`src/rtl/conv_1x1.sv`:
```
// Pointwise 1x1 convolution: scales every pixel of a rows x cols map by one
// signed fixed-point weight, requantises with saturation, and registers the map.
module conv_1x1 #(
  parameter int width     = 8,
  parameter int rows      = 3,
  parameter int cols      = 3,
  parameter int frac_bits = 4
) (
  input  logic                    CLK,
  input  logic                    RST,
  input  logic signed [width-1:0] kernel,
  input  logic signed [width-1:0] pixel_in  [0:rows-1][0:cols-1],
  output logic signed [width-1:0] pixel_out [0:rows-1][0:cols-1]
);

  localparam int pw = 2 * width;

  // Saturation bounds sign-extended to the full product width.
  localparam logic signed [pw-1:0] sat_hi = {{(width+1){1'b0}}, {(width-1){1'b1}}};
  localparam logic signed [pw-1:0] sat_lo = {{(width+1){1'b1}}, {(width-1){1'b0}}};

  for (genvar i = 0; i < rows; i++) begin : g_row
    for (genvar j = 0; j < cols; j++) begin : g_col
      logic signed [pw-1:0]    prod;
      logic signed [pw-1:0]    shifted;
      logic signed [width-1:0] sat;

      // Arithmetic shift floors toward -inf; no rounding is applied.
      always_comb begin
        prod    = pw'(pixel_in[i][j]) * pw'(kernel);
        shifted = prod >>> frac_bits;
        if (shifted > sat_hi)
          sat = sat_hi[width-1:0];
        else if (shifted < sat_lo)
          sat = sat_lo[width-1:0];
        else
          sat = shifted[width-1:0];
      end

      always_ff @(posedge CLK or negedge RST) begin
        if (!RST)
          pixel_out[i][j] <= '0;
        else
          pixel_out[i][j] <= sat;
      end
    end
  end

endmodule

```
`config.mk`:
```
export PLATFORM = ihp-sg13g2
export DESIGN_NAME = conv_1x1
export DESIGN_NICKNAME = d
export VERILOG_FILES = /design/src/rtl/conv_1x1.sv
export SDC_FILE = /design/constraint.sdc
export NUM_CORES = 1
export LEC_CHECK = 0
export BUFFER_PORTS_ARGS = -buffer_cell sg13g2_buf_4
export CORE_UTILIZATION = 40
export DETAILED_ROUTE_END_ITERATION = 8
export SYNTH_ARGS = -nofsm -noshare
export SYNTH_HDL_FRONTEND = slang
export SYNTH_SLANG_ARGS = --single-unit
```
`constraint.sdc`:
```
create_clock -name CLK -period 5.35 [get_ports CLK]
set_clock_uncertainty 0.1 [all_clocks]
set_input_delay 0.535 -clock CLK [delete_from_list [all_inputs] [get_ports CLK]]
set_output_delay 0.535 -clock CLK [all_outputs]
set_load 0.05 [all_outputs]
```
# After elaboration in Yosys (flattened, before gate mapping)
# Cells that the tools add are included.
# word_totals
reg_bits,72
latch_bits,0
ram_bits,0
rom_bits,0
inputBits,82
word_cells,54
n_memories,0
# classes
n_addsub,0
mul,9
div_mod_pow,0
order_cmp,18
n_eq_ne,0
shifts,0
n_mux,18
bitwise,0
n_reduce_logical,0
# op_table
operator,n
8-bit by 8-bit multiplier with 16-bit output,9
8-bit two-way mux,18
12-bit by 8-bit > comparator with 1-bit output (second input constant),9
12-bit by 8-bit less-than comparator with 1-bit output (second input constant),9

# Logic depth before layout (Yosys ltp)
# Gate-level depths: netlist of the first run.
# depth
word_depth,4
ltp_mapped,29
depth_no_buf,19

# Worst setup path before layout of the first run
# Ideal clock, no wire load.
# synth_timing
kind,input port to flip-flop
start,input port kernel[5]
end,register pixel_out[42] in the netlist's numbering
setup_time_ns,0.124
arrival_time_ns,3.201
required_ns,5.126
path_slack_ns,1.925
cell_stages,26
path_cell_list,buf_8 > buf_8 > buf_4 > nand2_1 > xnor2_1 > xnor2_1 > buf_2 > a221oi_1 > nor4_1 > nand4_1 > xnor2_1 > a221oi_1 > buf_2 > a22oi_1 > and3_1 > a22oi_1 > a22oi_1 > buf_2 > buf_8 > o21ai_1 > a221oi_1 > xnor2_1 > nand3b_1 > o21ai_1 > buf_4 > a21oi_1
# synth_via
elab_chain_len,4
word_cells_on_any_way,5
# synth_rtl
item,line,rtl
from (decl),11,"input logic signed [width-1:0] kernel,"
8-bit by 8-bit multiplier with 16-bit output (*),30,prod = pw'(pixel_in[i][j]) * pw'(kernel);
12-bit by 8-bit less-than comparator with 1-bit output,34,else if (shifted < sat_lo)
8-bit two-way mux,34,
8-bit two-way mux (*),32,if (shifted > sat_hi)
net g_row[1].g_col[0].sat[2],26,logic signed [width-1:0] sat;
"to (signal, indexed assignment)",44,pixel_out[i][j] <= sat;
to (decl),13,output logic signed [width-1:0] pixel_out [0:rows-1][0:cols-1]
# The timed path passes the listed nets; every way through them passes the cells marked *.

# Worst setup path in the final report of the first run
# layout_timing
start,input port kernel[3]
end,register pixel_out[51] in the netlist's numbering
# layout_via
elab_chain_len,4
word_cells_on_any_way,5
# layout_rtl
item,line
8-bit by 8-bit multiplier with 16-bit output (*),30
12-bit by 8-bit less-than comparator with 1-bit output,34
8-bit two-way mux,34
8-bit two-way mux (*),32
net g_row[0].g_col[2].sat[3],26
# Marked as above.

==> key figures, run 1 <==
Outcome
  – Outcome: finished with violations
  – Failing checks: fanout limit

STA
  – Period utilisation layout: 81.89%
  – Setup total negative slack: 0 ns
  – Minimum period implied by the final worst setup slack: 4.381 ns
  – Pins over their fanout limit: 1
  – Worst-margin pin slew: 0.5148 ns
  – Maximum achievable frequency: 228.2 MHz
  – Final Hold Slack: 0.4061 ns
  – Hold violation total from the final report: 0
  – Final count of pins violating max slew: 0
  – Slew margin rel.: 79.47%
  – Finish-stage setup viols: 0
  – Setup repair after global routing missed its margin: no

Clocking
  – Cell at the root of the clock tree: sg13g2_buf_16
  – Maximum count of clock buffers along a single path: 2
  – TritonCTS Sinks: 72
  – TritonCTS buffer count: 17
  – Hold-fix buffer count after cts: 0
  – Clock-pin slew of the registers on the worst-case setup and hold paths: 0.03 ns
  – Deepest level of the CTS H-tree: 4
  – Number of buffers inserted to repair setup after CTS: 0
  – Number of cells upsized or downsized after cts: 0
  – CTS tree: built

Worst setup path
  – Critical-path cell with the highest stage delay: sg13g2_xor2_1
  – Critical Path End: pixel_out[51]$_DFF_PN0_
  – Category of the worst setup path launch point: primary input
  – Maximum fanout count along the critical path: 8
  – Startpoint of the most critical setup path: kernel[3]
  – Maximum single-stage delay on the critical path: 0.27 ns
  – CP endpoint kind: register
  – CP Data Arrival Time: 4.39 ns
  – CP dominant cell by count: sg13g2_buf_1
  – Critical path data required time: 5.36 ns
  – Setup CP Type: in -> reg

Hold path
  – Worst min-delay path category: in -> async

Job
  – Maximum capacitance violations: 0

Layout
  – Max FFs per register: 72
  – Register with the most flip-flops: pixel_out
  – Area used by sequential logic in the layout: 3527 sq um
  – Synthesis-to-layout area growth: -2.548%
  – Top flop regs: pixel_out: 72 flops
  – Fillers: 10069
  – Ant. Diodes: 0
  – Ratio of cells with drive above 1 in the final layout: 3.690%
  – Post-layout nets: 5631
  – Number of cells in the finished layout apart from fillers: 5555
  – Area of the multi-input gates: 48930 sq um

Routing
  – Starting DRT DRC Count: 2213
  – DR vias/cell: 6.491
  – Post-Route WL: 134.5 mm
  – Post-route ant nets: 0
  – Number of detailed-routing iterations run before antenna repair: 5
  – Remaining routing DRC violations: 0
  – Total via count in the routed design: 36059
  – Average wire per standard cell: 24.22 microns

Floorplan
  – Die Area: 180200 sq um
  – Well-tap cell count: 0
  – Number of core rows: 102
  – IO Pins: 154
  – Die boundary height: 424.5 microns
  – Overall die width: 424.5 microns
  – Initial core utilization: 40.48%
  – Core outline area: 149900 sq um

Place
  – DP HPWL: 111.5 mm
  – Routability Congestion: 0.4903
  – IO buf count: 153
  – Number of instances in the placed design: 5530

Power
  – Leak Pwr: 5875 nW
  – Pwr per Cell Area: 132.8 nW/um^2
  – Max IR drop VDD: 3904 uV

Logic synthesis
  – Average instance area after synthesis: 10.67 sq um
  – Cell taking the most area after synthesis: sg13g2_xnor2_1
  – Commonest register cell after synthesis: sg13g2_dfrbpq_1
  – Fraction of the yosys area taken by sequential cells: 5.814%
  – Leading post-synthesis cells by instance count: sg13g2_nand2_1, sg13g2_xnor2_1, sg13g2_o21ai_1, sg13g2_nor2_1, sg13g2_buf_1
  – Netlist cell types: 40
  – Post-synthesis sequential element count: 72
  – Area fraction of the dominant cell type after synthesis: 16.99%
  – Yosys warning count: 1
  – Most instantiated library cell after synthesis: sg13g2_nand2_1
  – Synthesized netlist net count: 5770
  – Leading post-synthesis cells by cell area: sg13g2_xnor2_1, sg13g2_nand2_1, sg13g2_o21ai_1, sg13g2_dfrbpq_1, sg13g2_a21oi_1
  – Summed instance area of the synthesized netlist: 60680 sq um
  – Post-Synthesis Cells: 5688

GRT
  – Pin count of the biggest net entering global routing: 17
  – First-pass GRT wire length: 212.5 mm
  – Initial antenna violation count: 0
  – Vias in the first global route: 34046
  – Global routing Metal4 resource utilization: 0.1868%
  – GR Util Metal3: 15.47%
  – Grt total ovfl: 0
  – Metal2 routing resource usage after global routing: 22.92%
  – Most used routing layer in global routing: Metal2
  – Overall Global Routing Usage: 9.485%
-- worst min path at each step --
stage                                          to
after floorplan            pixel_out[0]$_DFF_PN0_
after global placement    pixel_out[11]$_DFF_PN0_
after detailed placement  pixel_out[11]$_DFF_PN0_
after CTS                  pixel_out[9]$_DFF_PN0_
after global routing       pixel_out[9]$_DFF_PN0_
final                      pixel_out[9]$_DFF_PN0_
-- report_power, final --
group          total [W]  switching (W)  internal (W)
Clock           0.000714       0.000246      0.000463
Sequential       0.00116      0.0000520       0.00111
Combinational    0.00597        0.00359       0.00238
-- routing by layer --
layer	routed length, microns	share of wire [%]
Metal2	67580	50
Metal3	60070	45
Metal4	6843	5.1
Metal5	18	0.013
-- kinds of logic (layout without fill, tap and decap cells) --
group                     count (synthesis)  after routing  share of synthesized area [%]
AOI/OAI and AO/OA                      1407           1407                          23.37
muxes                                    50             50                          1.531
xor gates and xnor gates                929            929                          22.23
and+or+nand+nor                        2384           2384                          33.51
DFF                                      72             72                          5.814
buffers and inverters                   846            713                          13.55
-- final cells by class --
type	instances	area share, %
multi-input cells	4770	82.74
repair buffers	546	8.591
flip-flops and latches	72	5.965
inverters	142	1.322
clock buffers	17	1.304
clock inverters	8	0.07364
-- placed cells by master (no fill, tap or decap), drive strengths merged --
master	n
or3	18
a21oi	369
o21ai	594
inv	150
mux2	49
xor2	219
a22oi	212
and2	178
xnor2	710
a21o	143
nand4	88
or4	6
mux4	1
or2	116
and4	19
nor4	36
nor2	419
nand3	180
nor3	117
nor2b	114
nand3b	55
buf	563
and3	47
nand2b	194
a221oi	89
dfrbpq	72
nand2	797
-- per-stage QoR --
step | cell area, sq um | total power (W) | setup WS, ns | utilization [%]
floorplan | 60680 | 0.006235 | 1.925 | -
global placement | 58320 | 0.007012 | 0.8325 | 38.90
detailed placement | 58320 | 0.007110 | 0.7023 | 38.90
CTS | 59130 | 0.007882 | 1.038 | 39.45
global route | 59130 | 0.008574 | 0.5933 | 39.45
finish | 59130 | 0.007851 | 0.9687 | 39.45
-- critical path: cells and delay by family --
kind / cells / cell delay (ns)
XOR/XNOR: 5 / 0.81
AO/OA/AOI/OAI: 7 / 1.04
buffers and inverters: 7 / 1.22
AND/OR/NAND/NOR: 6 / 0.79
No activity file was read; power rests on OpenSTA's default activity.
==> run 2, diff against run 1 <==
==> constraint.sdc (replaced) <==
create_clock -name CLK -period 4.3 [get_ports CLK]
set_clock_uncertainty 0.1 [all_clocks]
set_input_delay 0.43 -clock CLK [delete_from_list [all_inputs] [get_ports CLK]]
set_output_delay 0.43 -clock CLK [all_outputs]
set_load 0.05 [all_outputs]
==> run 2 against run 1 <==
  * The flow still finishes with violations (fanout limit)
  * Cell area up 1.0%
  * Core utilization up 0.39 points
  * Final cell count up 1.1%
  * Sequential share of layout area down 0.059 points
  * Global-route usage about the same
  * Die area unchanged
  * Clock power up 25%
  * Routed wire length about the same
  * Critical endpoint is now pixel_out[28]$_DFF_PN0_
  * Largest cell class unchanged
==> key figures, run 2 (synthesized netlist as in run 1, its figures left out) <==
Layout
  – Ant. Diodes: 0 (unchanged)
  – Top flop regs: pixel_out: 72 flops
  – Post-layout instance area: 59720 sq um (+1.0%)
  – Post-layout nets: 5691 (+1.1%)
  – Ratio of cells with drive above 1 in the final layout: 4.506% (+0.82 points)
  – Max FFs per register: 72 (unchanged)
  – Most common cell after layout, fill and taps aside: sg13g2_nand2_1
  – Register with the most flip-flops: pixel_out
  – Commonest cells after routing, fill and taps aside: sg13g2_nand2_1, sg13g2_xnor2_1, sg13g2_o21ai_1, sg13g2_nor2_1, sg13g2_buf_1
  – Synthesis-to-layout area growth: -1.576%

Floorplan
  – Well-tap cell count: 0 (unchanged)
  – Die Area: 180200 sq um (unchanged)
  – Overall die width: 424.5 microns (unchanged)
  – Die boundary height: 424.5 microns (unchanged)
  – IO Pins: 154 (unchanged)
  – Core outline area: 149900 sq um (unchanged)
  – Initial core utilization: 40.48% (unchanged)
  – Number of core rows: 102 (unchanged)

Routing
  – Total via count in the routed design: 36168 (+0.30%)
  – Post-Route WL: 134.6 mm (about the same)
  – Routed Metal2 length: 68.09 mm (+0.75%)
  – Remaining routing DRC violations: 0 (unchanged)
  – DR vias/cell: 6.441 (-0.77%)
  – WL Metal4: 6.145 mm (-10%)
  – Metal3 wire len: 60.38 mm (+0.52%)
  – Average wire per standard cell: 23.98 microns (-0.98%)
  – Number of detailed-routing iterations run before antenna repair: 8 (+3)
  – Starting DRT DRC Count: 2177 (-1.6%)
  – DR top layer: Metal5
  – Post-route ant nets: 0 (unchanged)

GRT
  – First-pass GRT wire length: 212.5 mm (about the same)
  – Grt total ovfl: 0 (unchanged)
  – Initial antenna violation count: 0 (unchanged)
  – Vias in the first global route: 34471 (+1.2%)
  – Pin count of the biggest net entering global routing: 17 (unchanged)
  – Overall Global Routing Usage: 9.496% (+0.011 points)

Outcome
  – Outcome: finished with violations
  – Failing checks: fanout limit

Worst setup path
  – CP endpoint kind: register
  – Category of the worst setup path launch point: primary input
  – Buffering stage count on the worst path with inverters included: 4 (-3)
  – Maximum fanout count along the critical path: 8 (unchanged)
  – Critical-path cell with the highest stage delay: sg13g2_a221oi_1
  – Startpoint of the most critical setup path: kernel[4]
  – Setup CP Type: in -> reg
  – Top cell family by delay on the critical path: compound AO/OA/AOI/OAI gates
  – CP dominant cell by count: sg13g2_xnor2_1
  – Maximum single-stage delay on the critical path: 0.38 ns (+0.11 ns)
  – Critical path data required time: 4.32 ns (-1.04 ns)
  – Critical Path, Cell by Cell: buf_4, buf_4, buf_1, buf_1, nand4_1, o21ai_1, xor2_1, xnor2_1, xor2_1, xnor2_1, xnor2_1, o21ai_1, a21oi_2, a22oi_1, a221oi_1, xnor2_1, nand3b_1, a21o_1, mux2_2, o21ai_1, nand2_2, a21o_1
  – CP Data Arrival Time: 3.97 ns (-0.42 ns)

STA
  – Period utilisation layout: 91.93%
  – Maximum achievable frequency: 253.0 MHz
  – Final Hold Slack: 0.3155 ns (-0.09059 ns)
  – Final count of pins violating max slew: 0 (unchanged)
  – Worst-margin pin slew: 0.4248 ns (-0.09001 ns)
  – Hold violation total from the final report: 0 (unchanged)
  – Finish-stage setup viols: 0 (unchanged)
  – Minimum period implied by the final worst setup slack: 3.953 ns
  – Setup repair after global routing missed its margin: no
  – Pins over their fanout limit: 1 (unchanged)
  – Setup total negative slack: 0 ns (unchanged)
  – Slew margin rel.: 83.06% (+3.6 points)

Clocking
  – Deepest level of the CTS H-tree: 4 (unchanged)
  – CTS tree: built
  – Maximum count of clock buffers along a single path: 2 (unchanged)
  – Clock-pin slew of the registers on the worst-case setup and hold paths: 0.03 ns (about the same)
  – TritonCTS Sinks: 72 (unchanged)
  – TritonCTS buffer count: 17 (unchanged)
  – Number of cells upsized or downsized after cts: 0 (unchanged)
  – Cell at the root of the clock tree: sg13g2_buf_16

Place
  – IO buf count: 153 (unchanged)
  – Routability Congestion: 0.4801 (-2.1%)
  – Cell area after placement: 58870 sq um (+0.95%)
  – DP HPWL: 111.7 mm (+0.17%)

Power
  – Pwr per Cell Area: 164.2 nW/um^2 (+24%)
  – Max IR drop VDD: 6838 uV (+75%)
  – Leak Pwr: 5844 nW (-0.53%)
  – Total chip power: 0.009807 W (+25%)

Job
  – Maximum capacitance violations: 0 (unchanged)

Hold path
  – Worst min-delay path category: in -> async
-- run 2: through the flow --
step	util [%]	setup WS, ns	std cells
detailed placement	39.27	-0.03465	5586
finish	39.84	0.3472	5615
global placement	39.27	0.08776	5586
floorplan	-	0.9799	5688
global route	39.84	0.09624	5615
CTS	39.82	0.3117	5611
-- run 2: final timing paths --
kind	to	slack, ns	cells after the start
min in group CLK	pixel_out[40]$_DFF_PN0_	0.55	5
setup / recovery	pixel_out[28]$_DFF_PN0_	0.35	22
max in group asynchronous	pixel_out[7]$_DFF_PN0_	2.83	4
hold / removal	pixel_out[34]$_DFF_PN0_	0.32	1
-- run 2: cell type report --
| cell class | count | area (sq um) |
|---|---|---|
| fillers | 10034 | 90180 |
| repair buffers | 606 | 5670 |
| inverters | 142 | 782.0 |
| clock inverters | 8 | 43.55 |
| multi-input cells | 4770 | 48930 |
| clock buffers | 17 | 771.1 |
| flip-flops and latches | 72 | 3527 |
-- run 2: layer usage --
metal / up-vias / track usage [%]
Metal1: 18804 / -
Metal2: 16362 / 22.70
Metal3: 1000 / 15.70
Metal4: 2 / 0.1730
Metal5: - / 0
-- run 2: power breakdown --
group / switching [W] / internal, W / total, W
Clock: 0.000307 / 0.000577 / 0.000890
Combinational: 0.00447 / 0.00299 / 0.00747
Sequential: 0.0000641 / 0.00138 / 0.00145
Total: 0.00485 / 0.00496 / 0.00981
-- run 2: what timing repair did --
item,CTS,global route
hold buffers,0,0
setup endpoints to repair,0,1
hold endpoints to repair,0,0
setup buffers,0,4
==> run 3, diff against run 2 <==
--- a/config.mk
+++ b/config.mk
@@ -6,8 +6,11 @@
 export NUM_CORES = 1
 export LEC_CHECK = 0
 export BUFFER_PORTS_ARGS = -buffer_cell sg13g2_buf_4
+export CELL_PAD_IN_SITES_DETAIL_PLACEMENT = 1
+export CELL_PAD_IN_SITES_GLOBAL_PLACEMENT = 1
 export CORE_UTILIZATION = 40
 export DETAILED_ROUTE_END_ITERATION = 8
+export PLACE_DENSITY_LB_ADDON = 0.1
 export SYNTH_ARGS = -nofsm -noshare
 export SYNTH_HDL_FRONTEND = slang
 export SYNTH_SLANG_ARGS = --single-unit
==> run 3 against run 2 <==
  * Routed wire length rose by 16%
  * Cell area is 0.49% higher
  * Die area unchanged
  * Critical path type unchanged
  * Sequential share of layout area hardly changed
  * Via count increased by 0.47%
  * The flow still finishes with violations (fanout limit)
  * Final cell count increased by 0.37%
==> key figures, run 3 (synthesized netlist as in run 1, its figures left out) <==
Worst setup path
  – Setup CP Type: in -> reg
  – Maximum fanout count along the critical path: 8 (unchanged)
  – Buffering stage count on the worst path with inverters included: 4 (unchanged)
  – Startpoint of the most critical setup path: kernel[5]
  – Top cell family by delay on the critical path: compound AO/OA/AOI/OAI gates
  – CP endpoint kind: register
  – Worst path depth: 20 (-9.1%)
  – Critical path data required time: 4.33 ns (about the same)
  – Critical Path End: pixel_out[29]$_DFF_PN0_
  – Critical Path, Cell by Cell: buf_4, buf_2, inv_1, buf_4, nor2_1, xor2_1, xnor2_1, a21oi_1, o21ai_1, o21ai_1, a21oi_2, a22oi_1, a221oi_1, xnor2_1, nand3b_1, a21o_1, mux2_2, o21ai_1, nand2_2, a21o_1
  – CP Data Arrival Time: 3.99 ns (+0.02 ns)
  – Critical-path cell with the highest stage delay: sg13g2_a221oi_1
  – Category of the worst setup path launch point: primary input
  – CP dominant cell by count: sg13g2_o21ai_1
  – Maximum single-stage delay on the critical path: 0.38 ns (about the same)

Outcome
  – Outcome: finished with violations
  – Failing checks: fanout limit

Routing
  – Metal3 wire len: 71.06 mm (+18%)
  – Average wire per standard cell: 27.77 microns (+16%)
  – Starting DRT DRC Count: 1713 (-21%)
  – DR vias/cell: 6.447 (about the same)
  – Remaining routing DRC violations: 0 (unchanged)
  – Post-route ant nets: 0 (unchanged)
  – Post-Route WL: 156.5 mm (+16%)
  – Routed Metal2 length: 82.49 mm (+21%)
  – Total via count in the routed design: 36338 (+0.47%)
  – WL Metal4: 2.875 mm (-53%)
  – Number of detailed-routing iterations run before antenna repair: 5 (-3)

STA
  – Slew margin rel.: 79.84% (-3.2 points)
  – Minimum period implied by the final worst setup slack: 3.959 ns (+0.005844 ns)
  – Final count of pins violating max slew: 0 (unchanged)
  – Period utilisation layout: 92.06% (+0.14 points)
  – Maximum achievable frequency: 252.6 MHz (-0.15%)
  – Final Hold Slack: 0.3512 ns (+0.03562 ns)
  – Worst-margin pin slew: 0.5055 ns (+0.08076 ns)
  – Worst setup margin: 0.3413 ns (-0.005844 ns)
  – Pins over their fanout limit: 1 (unchanged)
  – Setup total negative slack: 0 ns (unchanged)
  – Hold violation total from the final report: 0 (unchanged)
  – Finish-stage setup viols: 0 (unchanged)
  – Setup repair after global routing missed its margin: no

Job
  – Maximum capacitance violations: 0 (unchanged)

Layout
  – Top flop regs: pixel_out: 72 flops
  – Commonest cells after routing, fill and taps aside: sg13g2_nand2_1, sg13g2_xnor2_1, sg13g2_o21ai_1, sg13g2_nor2_1, sg13g2_buf_1
  – End-of-flow core utilization: 40.04% (+0.19 points)
  – Ratio of cells with drive above 1 in the final layout: 4.933% (+0.43 points)
  – Ant. Diodes: 0 (unchanged)
  – Most common cell after layout, fill and taps aside: sg13g2_nand2_1
  – Synthesis-to-layout area growth: -1.094%
  – Post-layout instance area: 60010 sq um (+0.49%)
  – Fillers: 11964 (+19%)
  – Post-layout nets: 5712 (+0.37%)
  – Max FFs per register: 72 (unchanged)
  – Register with the most flip-flops: pixel_out

Clocking
  – Clock-pin slew of the registers on the worst-case setup and hold paths: 0.03 ns (about the same)
  – Maximum count of clock buffers along a single path: 2 (unchanged)
  – Number of buffers inserted to repair setup after CTS: 0 (unchanged)
  – Cell at the root of the clock tree: sg13g2_buf_16
  – TritonCTS buffer count: 17 (unchanged)
  – Number of cells upsized or downsized after cts: 0 (unchanged)
  – CTS tree: built
  – Deepest level of the CTS H-tree: 4 (unchanged)
  – Hold-fix buffer count after cts: 0 (unchanged)
  – TritonCTS Sinks: 72 (unchanged)

GRT
  – Grt total ovfl: 0 (unchanged)
  – Overall Global Routing Usage: 11.04% (+1.5 points)
  – Initial antenna violation count: 0 (unchanged)
  – First-pass GRT wire length: 242.6 mm (+14%)
  – Vias in the first global route: 36970 (+7.2%)
  – Pin count of the biggest net entering global routing: 17 (unchanged)

Floorplan
  – Core outline area: 149900 sq um (unchanged)
  – Initial core utilization: 40.48% (unchanged)
  – Die boundary height: 424.5 microns (unchanged)
  – Number of core rows: 102 (unchanged)
  – Die Area: 180200 sq um (unchanged)
  – Well-tap cell count: 0 (unchanged)
  – IO Pins: 154 (unchanged)
  – Overall die width: 424.5 microns (unchanged)

Place
  – Cell area after placement: 59200 sq um (+0.56%)
  – IO buf count: 153 (unchanged)
  – DP HPWL: 129.9 mm (+16%)
  – Setup Slack @ Placement: 0.06983 ns (+0.1045 ns)
  – Routability Congestion: 0.4843 (+0.87%)

Power
  – Pwr per Cell Area: 167.3 nW/um^2 (+1.9%)
  – Max IR drop VDD: 11870 uV (+74%)
  – Leak Pwr: 5285 nW (-9.6%)

Hold path
  – Worst min-delay path category: in -> async
==> run 3: changes by cell type in the layout (fill, tap and decap cells not counted), sizes merged <==
cell / delta
buf: +21
==> run 3: routing by layer <==
metal   share of wire (%)  up-vias  track usage [%]
Metal4                1.8        8          0.04612
Metal3                 45      477            18.36
Metal5              0.041        -                0
Metal1                  -    18831                -
Metal2                 53    17022            26.42
==> run 3: worst min path at each step <==
stage                                  from                      to  cells after the start
global placement    pixel_out[63]$_DFF_PN0_           pixel_out[63]                      1
CTS                                     RST  pixel_out[7]$_DFF_PN0_                      1
finish                                  RST  pixel_out[7]$_DFF_PN0_                      1
floorplan                               RST  pixel_out[0]$_DFF_PN0_                      0
global route                            RST  pixel_out[7]$_DFF_PN0_                      1
detailed placement  pixel_out[58]$_DFF_PN0_           pixel_out[58]                      1
==> run 3: metrics by stage <==
stage / cells / power, W
2_1_floorplan: 5688 / 0.007757
3_3_place_gp: 5611 / 0.009022
3_5_place_dp: 5611 / 0.009137
4_1_cts: 5636 / 0.01012
5_1_grt: 5636 / 0.01098
6_report: 5636 / 0.01004
==> run 3: area by class of cell <==
cell class	count	area, sq um	area share, %
clock buffer	17	771.1	1.285
clock inverter	8	43.55	0.07256
inverter	142	782.0	1.303
multi-input combinational	4770	48930	81.53
sequential	72	3527	5.877
timing repair buffer	627	5962	9.934
==> run 3: where the power goes <==
| part | switching (W) | internal (W) |
|---|---|---|
| sequential | 0.0000597 | 0.00138 |
| combinational | 0.00468 | 0.00302 |
| clock | 0.000321 | 0.000577 |
